==> src/rtl/mem_port_arbiter.sv <==
// mem_port_arbiter
//   Shares one single-port synchronous memory between two requesters
//   (PORT_A, PORT_B) with round-robin arbitration, at most one memory
//   command per cycle. Read data is routed back to the issuing port and
//   per-port write acknowledges are generated from fixed memory latencies.
//
// Ports
//   clk, rst_n              clock, asynchronous active-low reset
//   x_req/x_op/x_addr/x_wdata  requester command (x = a, b); op 01 WRITE,
//                           10 READ, 00/11 ignored; held until x_gnt
//   x_gnt                   command accepted this cycle (combinational)
//   x_wack                  write complete, 1-cycle pulse
//   x_rvalid/x_rdata        read data return, rdata holds when rvalid=0
//   mem_en/we/addr/wdata    registered command to the memory macro
//   mem_rdata               memory read data, valid R_LTY cycles after mem_en
module mem_port_arbiter #(
  parameter int unsigned D_W   = 32,
  parameter int unsigned A_W   = 10,
  parameter int unsigned R_LTY = 1,
  parameter int unsigned W_LTY = 1
) (
  input  logic           clk,
  input  logic           rst_n,
  input  logic           a_req,
  input  logic [1:0]     a_op,
  input  logic [A_W-1:0] a_addr,
  input  logic [D_W-1:0] a_wdata,
  output logic           a_gnt,
  output logic           a_wack,
  output logic           a_rvalid,
  output logic [D_W-1:0] a_rdata,
  input  logic           b_req,
  input  logic [1:0]     b_op,
  input  logic [A_W-1:0] b_addr,
  input  logic [D_W-1:0] b_wdata,
  output logic           b_gnt,
  output logic           b_wack,
  output logic           b_rvalid,
  output logic [D_W-1:0] b_rdata,
  output logic           mem_en,
  output logic           mem_we,
  output logic [A_W-1:0] mem_addr,
  output logic [D_W-1:0] mem_wdata,
  input  logic [D_W-1:0] mem_rdata
);

  typedef enum logic [1:0] {
    OP_NOP = 2'b00,
    OP_WR  = 2'b01,
    OP_RD  = 2'b10
  } op_e;

  logic           w_a_vld;
  logic           w_b_vld;
  logic           w_a_gnt;
  logic           w_b_gnt;
  logic           w_any_gnt;

  logic           r_last_b;   // 1: PORT_B was granted most recently
  logic           r_mem_en;
  logic           r_mem_we;
  logic [A_W-1:0] r_mem_addr;
  logic [D_W-1:0] r_mem_wdata;
  logic           r_iss_b;    // port id of the command currently on mem_*

  // Per-port in-flight tags; bit 0 is the youngest stage
  logic [R_LTY-1:0] r_rd_a;
  logic [R_LTY-1:0] r_rd_b;
  logic [W_LTY-1:0] r_wr_a;
  logic [W_LTY-1:0] r_wr_b;
  logic [R_LTY:0]   w_rd_a_nxt;
  logic [R_LTY:0]   w_rd_b_nxt;
  logic [W_LTY:0]   w_wr_a_nxt;
  logic [W_LTY:0]   w_wr_b_nxt;

  logic           r_a_rvalid;
  logic           r_b_rvalid;
  logic [D_W-1:0] r_a_rdata;
  logic [D_W-1:0] r_b_rdata;

  always_comb begin
    w_a_vld   = a_req && (a_op == OP_WR || a_op == OP_RD);
    w_b_vld   = b_req && (b_op == OP_WR || b_op == OP_RD);
    // Grants are gated by rst_n so they drop immediately during reset
    w_a_gnt   = rst_n && w_a_vld && (!w_b_vld || r_last_b);
    w_b_gnt   = rst_n && w_b_vld && (!w_a_vld || !r_last_b);
    w_any_gnt = w_a_gnt || w_b_gnt;
  end

  // Concatenation form keeps the shift legal for a depth of 1
  always_comb begin
    w_rd_a_nxt = {r_rd_a, r_mem_en && !r_mem_we && !r_iss_b};
    w_rd_b_nxt = {r_rd_b, r_mem_en && !r_mem_we &&  r_iss_b};
    w_wr_a_nxt = {r_wr_a, r_mem_en &&  r_mem_we && !r_iss_b};
    w_wr_b_nxt = {r_wr_b, r_mem_en &&  r_mem_we &&  r_iss_b};
  end

  always_ff @(posedge clk or negedge rst_n) begin
    if (!rst_n) begin
      r_last_b    <= 1'b1;
      r_mem_en    <= 1'b0;
      r_mem_we    <= 1'b0;
      r_mem_addr  <= '0;
      r_mem_wdata <= '0;
      r_iss_b     <= 1'b0;
    end else begin
      r_mem_en <= w_any_gnt;
      if (w_any_gnt) begin
        r_last_b    <= w_b_gnt;
        r_iss_b     <= w_b_gnt;
        r_mem_we    <= w_b_gnt ? (b_op == OP_WR) : (a_op == OP_WR);
        r_mem_addr  <= w_b_gnt ? b_addr  : a_addr;
        r_mem_wdata <= w_b_gnt ? b_wdata : a_wdata;
      end
    end
  end

  always_ff @(posedge clk or negedge rst_n) begin
    if (!rst_n) begin
      r_rd_a     <= '0;
      r_rd_b     <= '0;
      r_wr_a     <= '0;
      r_wr_b     <= '0;
      r_a_rvalid <= 1'b0;
      r_b_rvalid <= 1'b0;
      r_a_rdata  <= '0;
      r_b_rdata  <= '0;
    end else begin
      r_rd_a     <= w_rd_a_nxt[R_LTY-1:0];
      r_rd_b     <= w_rd_b_nxt[R_LTY-1:0];
      r_wr_a     <= w_wr_a_nxt[W_LTY-1:0];
      r_wr_b     <= w_wr_b_nxt[W_LTY-1:0];
      // Oldest read tag lines up with the cycle mem_rdata is valid
      r_a_rvalid <= r_rd_a[R_LTY-1];
      r_b_rvalid <= r_rd_b[R_LTY-1];
      if (r_rd_a[R_LTY-1]) r_a_rdata <= mem_rdata;
      if (r_rd_b[R_LTY-1]) r_b_rdata <= mem_rdata;
    end
  end

  assign a_gnt     = w_a_gnt;
  assign b_gnt     = w_b_gnt;
  assign a_wack    = r_wr_a[W_LTY-1];
  assign b_wack    = r_wr_b[W_LTY-1];
  assign a_rvalid  = r_a_rvalid;
  assign b_rvalid  = r_b_rvalid;
  assign a_rdata   = r_a_rdata;
  assign b_rdata   = r_b_rdata;
  assign mem_en    = r_mem_en;
  assign mem_we    = r_mem_we;
  assign mem_addr  = r_mem_addr;
  assign mem_wdata = r_mem_wdata;

endmodule

==> config.mk <==
export PLATFORM = ihp-sg13g2
export DESIGN_NAME = mem_port_arbiter
export DESIGN_NICKNAME = d
export VERILOG_FILES = /design/src/rtl/mem_port_arbiter.sv
export SDC_FILE = /design/constraint.sdc
export NUM_CORES = 1
export LEC_CHECK = 0
export ABC_AREA = 1
export BUFFER_PORTS_ARGS = -buffer_cell sg13g2_buf_2
export CORE_ASPECT_RATIO = 0.6
export CORE_MARGIN = 20
export CORE_UTILIZATION = 40
export CTS_BUF_LIST = sg13g2_buf_8
export CTS_CLUSTER_SIZE = 6
export DETAILED_ROUTE_END_ITERATION = 8
export GPL_TIMING_DRIVEN = 0
export PLACE_DENSITY = 0.79
export SETUP_SLACK_MARGIN = 0.2
export SLEW_MARGIN = 20
export SYNTH_ARGS = -nofsm -noshare
export SYNTH_HDL_FRONTEND = slang
export SYNTH_SLANG_ARGS = --single-unit
export TNS_END_PERCENT = 1
==> constraint.sdc <==
create_clock -name clk -period 0.9 [get_ports clk]
set_clock_uncertainty 0.05 [all_clocks]
set_input_delay 0.045 -clock clk [delete_from_list [all_inputs] [get_ports clk]]
set_output_delay 0.045 -clock clk [all_outputs]
set_load 0.01 [all_outputs]
---- Word-level counts from Yosys, hierarchy flattened ----
Index checks and enable logic that the tools add are counted.
storage, ports and cells
  flip-flop bits (word level) ............. 116
  bits of input ports ..................... 124
cells by class
  equality and inequality tests ........... 4
  muxes and demuxes ....................... 3
  reduce and logical (&&, ||, !) cells .... 22
operator list
  operator                                        number
  2-to-1 mux 32 bit                               1
  logical AND 1 bit                               12
  2-to-1 mux 10 bit                               1
  logical NOT 1 bit                               5
  logical OR 1 bit                                5
  == test 2 x 1 -> 1 bit (second input constant)  2
  == test 2 bit (second input constant)           2
  2-to-1 mux 1 bit                                1

---- Longest topological paths before layout ----
Gate-level depths: netlist of run 1.
  depth in word-level cells ............... 7
  gate-level depth with buffers ........... 9
  mapped depth without buffers ............ 7

---- Worst setup path after synthesis of run 1 ----
No wires, ideal clock.
  kind .................................... register to register
  start point ............................. register r_last_b
  end point ............................... register r_mem_wdata[11], in the netlist mem_wdata[11]
  arrival time ............................ 682 ps
  data required time ...................... 730 ps
  path slack .............................. 48 ps
  cell stages (with the launch flop) ...... 8
  buffers on the path ..................... 2
  period minus slack after synthesis ...... 852 ps
  cell sequence ........................... dfrbpq_1 -> inv_1 -> nand3_1 -> buf_4 -> buf_1 -> nand3b_1 -> o21ai_1 -> nor2_1
between the ends
  longest elaborated chain between the ends .. 4
ends and longest elaborated chain
  element                                                       RTL line  source
  from (decl)                                                   59        logic r_last_b;
  from (signal assigned)                                        109       r_last_b <= w_b_gnt;
  logical NOT 1 bit                                             86        w_b_gnt = rst_n && w_b_vld && (!w_a_vld || !r_last_b);
  logical OR 1 bit                                              86
  logical AND 1 bit                                             86
  2-to-1 mux 32 bit / logical OR 1 bit (equally long branches)  113, 87
  to (signal assigned)                                          113       r_mem_wdata <= w_b_gnt ? b_wdata : a_wdata;
  to (decl)                                                     63        logic [D_W-1:0] r_mem_wdata;
Parallel ways exist; a longest one is shown, timed or not.
A chain may end at the register's enable or synchronous reset.

---- Worst setup path after layout of run 1 ----
  start point ............................. register r_last_b
  end point ............................... register r_mem_wdata[6], in the netlist mem_wdata[6]
The elaborated chain is that of the path after synthesis.

==> results of run 1 <==
layer usage:
metal,share of wire,vias up
Metal5,0.000061,-
Metal4,0.033,2
Metal3,0.38,167
Metal2,0.59,2582
Metal1,-,2512
Yosys cell counts, drive strengths merged:
| cell type | instances | area (sq um) |
|---|---|---|
| dfrbpq | 116 | 5680 |
| mux2 | 64 | 1160 |
| nor3 | 36 | 537 |
| nor2 | 32 | 236 |
| buf | 31 | 381 |
| nand3b | 31 | 394 |
| o21ai | 31 | 281 |
| nand2 | 28 | 207 |
| nand3 | 25 | 227 |
| inv | 19 | 122 |
| nand2b | 11 | 149 |
| a21oi | 2 | 18.1 |
| nor2b | 2 | 18.1 |
| a21o | 1 | 12.7 |
| xnor2 | 1 | 14.5 |
| xor2 | 1 | 14.5 |
tightest hold or removal path: stages:
cell     delay (ps)
buf_2            60
nand3_1          70
a21oi_2          60
a21oi_1          40
state kept, by name, indices dropped and copies added (netlist names):
signal	count
a_rdata	32
a_rvalid	1
a_wack	1
b_rdata	32
b_rvalid	1
b_wack	1
mem_addr	10
mem_en	1
mem_wdata	32
mem_we	1
r_iss_b	1
r_last_b	1
r_rd_a	1
r_rd_b	1
where the power goes:
group,switching [mW],internal [mW]
logic,2.16,3.47
registers,0.896,9.80
clock network,1.95,4.01
cells in the final DEF, fill, tap and decap left out, drive strengths merged:
cell,count
nor2b,2
o21ai,31
nand3b,31
nor3,36
dfrbpq,116
nand3,25
nand2b,11
nand2,28
dlygate4sd3,116
xor2,1
nor2,32
mux2,64
a21oi,2
a21o,1
buf,378
inv,31
xnor2,1
through the flow:
step | setup slack, ps | instances | hold slack (ps) | TNS [ps]
2_1_floorplan | 52.6 | 431 | 92.0 | 0
3_3_place_gp | -1330 | 668 | 146 | -157700
3_5_place_dp | -961 | 715 | 146 | -67030
4_1_cts | -221 | 899 | 1.68 | -4710
5_1_grt | -299 | 906 | 23.3 | -8060
6_report | -192 | 906 | 11.6 | -4850
cell type report:
cell class,instances,share of cell area
clock inverters,12,0.00394
multi-input cells,265,0.198
plain buffers,31,0.0414
repair buffers,414,0.329
clock buffers,49,0.0697
inverters,19,0.00744
flip-flops and latches,116,0.351
kinds of logic after synthesis:
family / share of synthesized area
buffers and inverters: 0.0532
xor gates and xnor gates: 0.00307
muxes: 0.123
AOI/OAI and AO/OA: 0.0330
and+or+nand+nor: 0.187
DFF: 0.601
path summary, 6_finish.rpt:
| path | to |
|---|---|
| max | mem_wdata[6] |
| min in group asynchronous | mem_wdata[6] |
| min | r_iss_b |
| max reg2reg | mem_wdata[6] |
| min reg2reg | b_rvalid |
| max in group asynchronous | mem_wdata[10] |
timing repair:
item                       CTS  global route
hold endpoints to repair   107             0
resized for setup          100           121
pin swaps                    5            11
setup buffers                7             7
hold buffers               116             0
cloned                       0             0
setup endpoints to repair  161           217
==> results.yml, run 1 <==
final_layout:
  nets: 1020
  ff_latch_area_sq_mm: 0.00582
  area_growth_pct: 75.5
  final_area_sq_mm: 0.0166
  antennaDiodeCount: 0
  drive_above_1_share: 0.525
  postLayoutCoreUtil: 0.738
  multi_input_area_sq_mm: 0.00328
  fillers: 821
floorplanning:
  dieHeight_um: 159
  taps: 0
  core_sq_mm: 0.0225
  top_level_ports: 238
  die_x_um: 238
  die_area_sq_mm: 0.0379
  start_util: 0.421
  num_rows: 30
global_routing:
  grt_pass1_wl_um: 45600
  metal4_usage: 0.00435
  grt_overflow_total: 0
  use_metal2: 0.287
  antenna_found_initial: 0
  busiest_layer: "Metal2"
  gr-usage-metal3: 0.150
  gr-usage-all-layers: 0.106
  grt_max_degree: 17
  grt_pass1_vias: 5496
critical_path:
  r2r_cells: 12
  worstSetupPathDepth: 12
  end_kind: "flip-flop"
  worstSetupPathType: "reg -> reg"
  path_max_fanout: 5
  cp.arrival_ps: 1220
  cp.required_ps: 1020
  crit_start: "r_last_b"
  cp-start-kind: "flip-flop"
  worst-r2r-setup-slack_ps: -190
  critPathMaxStageDelay_ps: 180
  r2r-start: "r_last_b"
  path_cells: "inv_2 -> nand3_1 -> buf_4 -> nand2_2 -> buf_1 -> buf_1 -> buf_1 -> buf_1 -> buf_1 -> nand2b_1 -> nand3_1 -> nand2_1"
  worst-path-buf-inv: 7
  critPathTopFamily: "buffers and inverters"
  slowest_stage: "dfrbpq_2"
  cpMostUsedCell: "buf_1"
sta:
  fmax_mhz: 915
  hold_viol_final: 0
  finalMaxSlewViolations: 0
  drv_fanout: 1
  slew_headroom: 0.897
  setup_violations: 44
  fin_crit_ps: 1090
  tightest_slew_ps: 258
  layout_setup_ws_ps: -192
  rsz0062_at_grt: "true"
  finalCritPeriodShare: 1.21
routing:
  postRouteAntennaNets: 0
  dr_wl_metal4_um: 1080
  routed_wirelength_um: 32700
  drt-initial-drc-count: 311
  metal2_length_um: 19300
  drc: 0
  avgViaCountPerCell: 5.81
  vias: 5263
  wl_per_cell_um: 36.0
  drtPass1Iterations: 4
  metal3_length_um: 12300
yosys:
  syn_inst: 431
  syn_area_sq_mm: 0.00945
  ys_warn_count: 1
  syn_nets: 555
  synth_cell_types: 25
  ys_ff_latch: 116
  avgSynthCellArea_sq_um: 21.9
  synth_seq_area_share: 0.601
clock_tree:
  cts_tree: "built"
  cts_made_buffers: 49
  htreeDepth: 5
  cts-root-buf: "buf_8"
  clkLatencyLatePin_ps: 290
  cts.clk_slew.worst_paths_ps: 20
  cts_max_path_buffers: 3
  cts.sinks: 116
placed_design:
  dpl.hpwl_um: 21600
  placed_area_sq_mm: 0.0120
  io_buffers: 237
  gp_congestion: 0.589
power_and_ir_drop:
  ir_worst_vdd_uv: 18700
  power_density_mw_per_mm2: 1340
  p_leak_nw: 588
  p_total_mw: 22.3
min_path:
  whs_path_depth: 4
  hp-start: "a_req"
  hp-class: "in -> reg"
status:
  status: "finished with violations"
  violations: "fanout limit, setup timing"
run:
  drv_cap: 0
Power figures use the tool's default switching activity.
==> inputs of run 2 (changes only) <==
Settings changed: ABC_AREA 1 to 0, PLACE_DENSITY 0.79 to 0.8, SLEW_MARGIN 20 to 5.
==> results.yml, run 2 <==
sta:
  fin_crit_ps: 1170
  slew_headroom: 0.898
  hold_viol_final: 0
  tns_ps: -8710
  drv_fanout: 1
  finalCritPeriodShare: 1.30
  layout_setup_ws_ps: -273
  setup_violations: 47
  finalMaxSlewViolations: 0
  rsz0062_at_grt: "true"
  tightest_slew_ps: 256
  fmax_mhz: 852
clock_tree:
  htreeDepth: 5
  cts.sinks: 116
  clkLatencyLatePin_ps: 290
  cts-root-buf: "buf_8"
  cts_max_path_buffers: 3
  cts_made_buffers: 49
  cts_tree: "built"
  cts.clk_slew.worst_paths_ps: 20
placed_design:
  placed_area_sq_mm: 0.0114
  post-place-cells: 681
  dpl.hpwl_um: 19900
  io_buffers: 237
  gp_congestion: 0.590
routing:
  drc: 0
  vias: 5266
  routed_wirelength_um: 33400
  wl_per_cell_um: 38.2
  avgViaCountPerCell: 6.03
  drtPass1Iterations: 4
  drt-initial-drc-count: 426
  postRouteAntennaNets: 0
critical_path:
  cp.required_ps: 810
  worstSetupPathType: "reg -> out"
  cp.arrival_ps: 1080
  path_max_fanout: 6
  cp-start-kind: "flip-flop"
  end_kind: "primary output"
final_layout:
  multi_input_area_sq_mm: 0.00262
  drive_above_1_share: 0.519
  postLayoutCoreUtil: 0.794
  antennaDiodeCount: 0
  nets: 987
  fillers: 638
  area_growth_pct: 87.8
  final_area_sq_mm: 0.0167
  final_cell_count_no_fill: 873
  layout_commonest_cell: "buf_2"
  ff_latch_area_sq_mm: 0.00582
  mostFrequentLayoutCells: "196 x buf_2, 121 x dlygate4sd3_1, 113 x buf_8"
global_routing:
  grt_overflow_total: 0
  grt_max_degree: 17
  gr-usage-metal3: 0.147
  grt_pass1_vias: 5356
  gr-usage-all-layers: 0.111
  use_metal2: 0.312
  antenna_found_initial: 0
  metal4_usage: 0.00974
  grt_pass1_wl_um: 44600
  busiest_layer: "Metal2"
yosys:
  yosysTopAreaCell: "dfrbpq_1"
  ys_ff_latch: 116
  synth_cell_types: 21
  netlist.area_leader.share: 0.639
  avgSynthCellArea_sq_um: 22.1
  yosysMostFrequentCell: "dfrbpq_1"
  synthFlopType: "dfrbpq_1"
  yosys-top-cells-area: "dfrbpq_1 64%, mux2_1 13%, a221oi_1 5.4%"
  syn_area_sq_mm: 0.00890
  syn_nets: 526
  syn_inst: 402
  synth_seq_area_share: 0.639
  yosys-top-cells-count: "116 x dfrbpq_1, 76 x inv_1, 64 x mux2_1"
  ys_warn_count: 1
floorplanning:
  dieHeight_um: 156
  num_rows: 29
  core_sq_mm: 0.0210
  taps: 0
  die_x_um: 233
  top_level_ports: 238
  die_area_sq_mm: 0.0362
  start_util: 0.423
min_path:
  hp-class: "in -> reg"
power_and_ir_drop:
  p_leak_nw: 521
  power_density_mw_per_mm2: 1320
  ir_worst_vdd_uv: 28400
status:
  violations: "fanout limit, setup timing"
  status: "finished with violations"
run:
  drv_cap: 0
run 2: cell type report:
cell class,instances,share of cell area
buffer,24,0.0400
clock buffer,49,0.0692
clock inverter,12,0.00391
inverter,76,0.0248
multi-input combinational,186,0.157
sequential,116,0.348
timing repair buffer,410,0.357
run 2: path summary, 6_finish.rpt:
path | from | end | slack, ps | depth (start not counted)
hold / removal | b_req | r_last_b | 60 | 4
min in group asynchronous | rst_n | mem_we | 120 | 2
setup / recovery | r_last_b | b_gnt | -270 | 6
hold reg to reg | r_rd_a | a_rvalid | 170 | 0
setup reg to reg | r_last_b | mem_addr[8] | -250 | 8
max in group asynchronous | rst_n | a_rdata[27] | 280 | 5
run 2: critical path, cell delays in order, from the launching register on:
cell      delay [ps]
dfrbpq_2         190
nor2b_1           40
a221oi_1         170
buf_4            160
buf_16            90
buf_16            70
buf_8             60
run 2: repair_timing:
action / in CTS / in global routing
pin swaps: 10 / 6
setup endpoints to repair: 143 / 212
hold buffers: 119 / 2
endpoints found under the hold margin: 107 / 4
resized for setup: 118 / 164
setup buffers: 7 / 3
run 2: metrics by stage:
step	power [mW]	setup slack [ps]	hold slack [ps]
floorplan	11.4	-1.53	92.0
global placement	13.5	-1370	149
detailed placement	13.7	-995	144
CTS	20.2	-269	32.0
global route	22.8	-308	55.3
finish	22.1	-273	56.8
run 2: cells by family (layout without fill, tap and decap cells):
group	Yosys count	count (layout)	share of synthesized area
buffers and inverters	100	571	0.0789
AO/OA/AOI/OAI	58	58	0.0860
XOR/XNOR	2	2	0.00326
AND/OR/NAND/NOR	62	62	0.0628
multiplexers	64	64	0.130
flip-flops	116	116	0.639
run 2: report_power, final:
| part | internal, mW | switching, mW |
|---|---|---|
| Sequential | 9.59 | 0.932 |
| Combinational | 3.62 | 1.95 |
| Clock | 4.01 | 1.97 |
run 2: metal layers:
metal / vias up / share of wire / routed length [um]
Metal2: 2614 / 0.57 / 18900
Metal3: 270 / 0.36 / 12100
Metal4: 0 / 0.070 / 2350
Metal1: 2382 / - / -
Metal5: - / 0 / 0
==> inputs of run 3 (changes only) <==
Settings changed: BUFFER_PORTS_ARGS -buffer_cell sg13g2_buf_2 to -buffer_cell sg13g2_buf_4, CORE_ASPECT_RATIO 0.6 to unset.
==> results.yml, run 3 (synthesis gave the netlist of run 2 again) <==
clock_tree:
  clkLatencyLatePin_ps: 300
  cts.clk_slew.worst_paths_ps: 30
  cts_tree: "built"
  cts-root-buf: "buf_8"
  cts_max_path_buffers: 3
  htreeDepth: 5
  cts_made_buffers: 49
  cts.sinks: 116
sta:
  fin_crit_ps: 1310
  finalCritPeriodShare: 1.46
  fmax_mhz: 763
  drv_fanout: 1
  tightest_slew_ps: 266
  layout_setup_ws_ps: -410
  tns_ps: -14610
  setup_violations: 47
  slew_headroom: 0.894
  finalMaxSlewViolations: 0
  rsz0062_at_grt: "true"
  hold_viol_final: 0
power_and_ir_drop:
  power_density_mw_per_mm2: 1340
  p_leak_nw: 509
  ir_worst_vdd_uv: 18400
  swShare: 0.225
  internal_power_mw: 18.4
  switching_power_mw: 5.34
  clkPwrFrac: 0.255
  seq_power_share: 0.453
  combPwrFrac: 0.292
  p_total_mw: 23.8
critical_path:
  end_kind: "flip-flop"
  cp-start-kind: "flip-flop"
  path_cells: "nor2b_1 -> a221oi_1 -> buf_4 -> buf_16 -> buf_2 -> buf_16 -> buf_16 -> a21oi_2 -> a22oi_1"
  slowest_stage: "dfrbpq_2"
  cp.arrival_ps: 1420
  worstSetupPathType: "reg -> reg"
  critPathMaxStageDelay_ps: 200
  path_max_fanout: 8
  cp.required_ps: 1010
  cpMostUsedCell: "buf_16"
final_layout:
  ff_latch_area_sq_mm: 0.00584
  mostFrequentLayoutCells: "158 x buf_4, 153 x buf_8, 118 x dlygate4sd3_1"
  final_cell_count_no_fill: 876
  nets: 990
  fillers: 574
  area_growth_pct: 99.5
  antennaDiodeCount: 0
  layout_commonest_cell: "buf_4"
  drive_above_1_share: 0.511
  multi_input_area_sq_mm: 0.00255
status:
  status: "finished with violations"
  violations: "fanout limit, setup timing"
global_routing:
  grt_overflow_total: 0
  antenna_found_initial: 0
  gr-usage-all-layers: 0.123
  grt_pass1_wl_um: 47400
  grt_pass1_vias: 5516
  grt_max_degree: 17
placed_design:
  dp_slack_ps: -1060
  dpl.hpwl_um: 20600
  io_buffers: 237
  post-place-cells: 682
  gp_congestion: 0.643
routing:
  vias: 5380
  postRouteAntennaNets: 0
  routed_wirelength_um: 37000
  drt-initial-drc-count: 496
  wl_per_cell_um: 42.2
  drtPass1Iterations: 4
  avgViaCountPerCell: 6.14
  drc: 0
floorplanning:
  num_rows: 38
  top_level_ports: 238
  core_sq_mm: 0.0214
  die_x_um: 189
  start_util: 0.416
  die_area_sq_mm: 0.0358
  dieHeight_um: 189
  taps: 0
run:
  drv_cap: 0
min_path:
  hp-class: "in -> async"
[run 3: changes by cell type in the layout (fill, tap and decap cells not counted), moves of 3 or more]
cell	change
nor2b_1	+21
buf_16	-8
nor2b_2	-21
dfrbpq_1	-12
buf_4	+148
buf_1	+5
dlygate4sd3_1	-3
buf_2	-179
buf_8	+40
dfrbpq_2	+12
[run 3: per-stage QoR]
stage	hold slack [ps]	utilization	area, sq um
floorplan	92.0	-	8900
global placement	148	0.577	12300
detailed placement	145	0.592	12700
CTS	17.5	0.777	16600
global route	24.0	0.831	17800
finish	37.3	0.831	17800
[run 3: power groups by stage]
stage	clock network, mW	logic [mW]	registers (mW)
2_1_floorplan	0	1.21	10.2
3_3_place_gp	0	4.47	9.98
3_5_place_dp	0	4.60	10.1
4_1_cts	5.94	5.33	10.1
5_1_grt	6.32	7.22	10.9
6_report	6.07	6.93	10.8
[run 3: worst paths after layout]
kind	end	slack, ps	depth (start not counted)	from
hold reg to reg	a_rvalid	160	0	r_rd_a
hold / removal	mem_wdata[16]	40	3	rst_n
max in group asynchronous	a_rdata[29]	230	4	rst_n
min in group clk	mem_we	40	4	a_op[0]
setup reg to reg	mem_addr[7]	-410	9	r_last_b
setup / recovery	mem_addr[7]	-410	9	r_last_b
[run 3: final cells by class]
cell class                 instances  area share
inverter                          76      0.0234
clock buffer                      49      0.0651
buffer                            24      0.0316
multi-input combinational        186       0.144
timing repair buffer             413       0.404
clock inverter                    12     0.00368
sequential                       116       0.329
[run 3: routing by layer]
layer   vias to the layer above  track usage  routed length, um
Metal1                     2394            -                  -
Metal3                      304        0.191              15600
Metal2                     2682        0.308              19200
Metal5                        -            0                  0
Metal4                        0      0.00721               2200
[run 3: critical path: cells and delay by family (launching register included)]
kind                   cells  cell delay (ps)
and+or+nand+nor            1               50
DFF                        1              200
AOI/OAI and AO/OA          3              360
buffers and inverters      5              510
[run 3: repair_timing]
| action | CTS | global route |
|---|---|---|
| setup buffers | 10 | 5 |
| pin swaps | 5 | 11 |
| hold endpoints to repair | 107 | 0 |
| setup endpoints to repair | 127 | 240 |
| resized for setup | 117 | 181 |
| hold buffers | 118 | 0 |
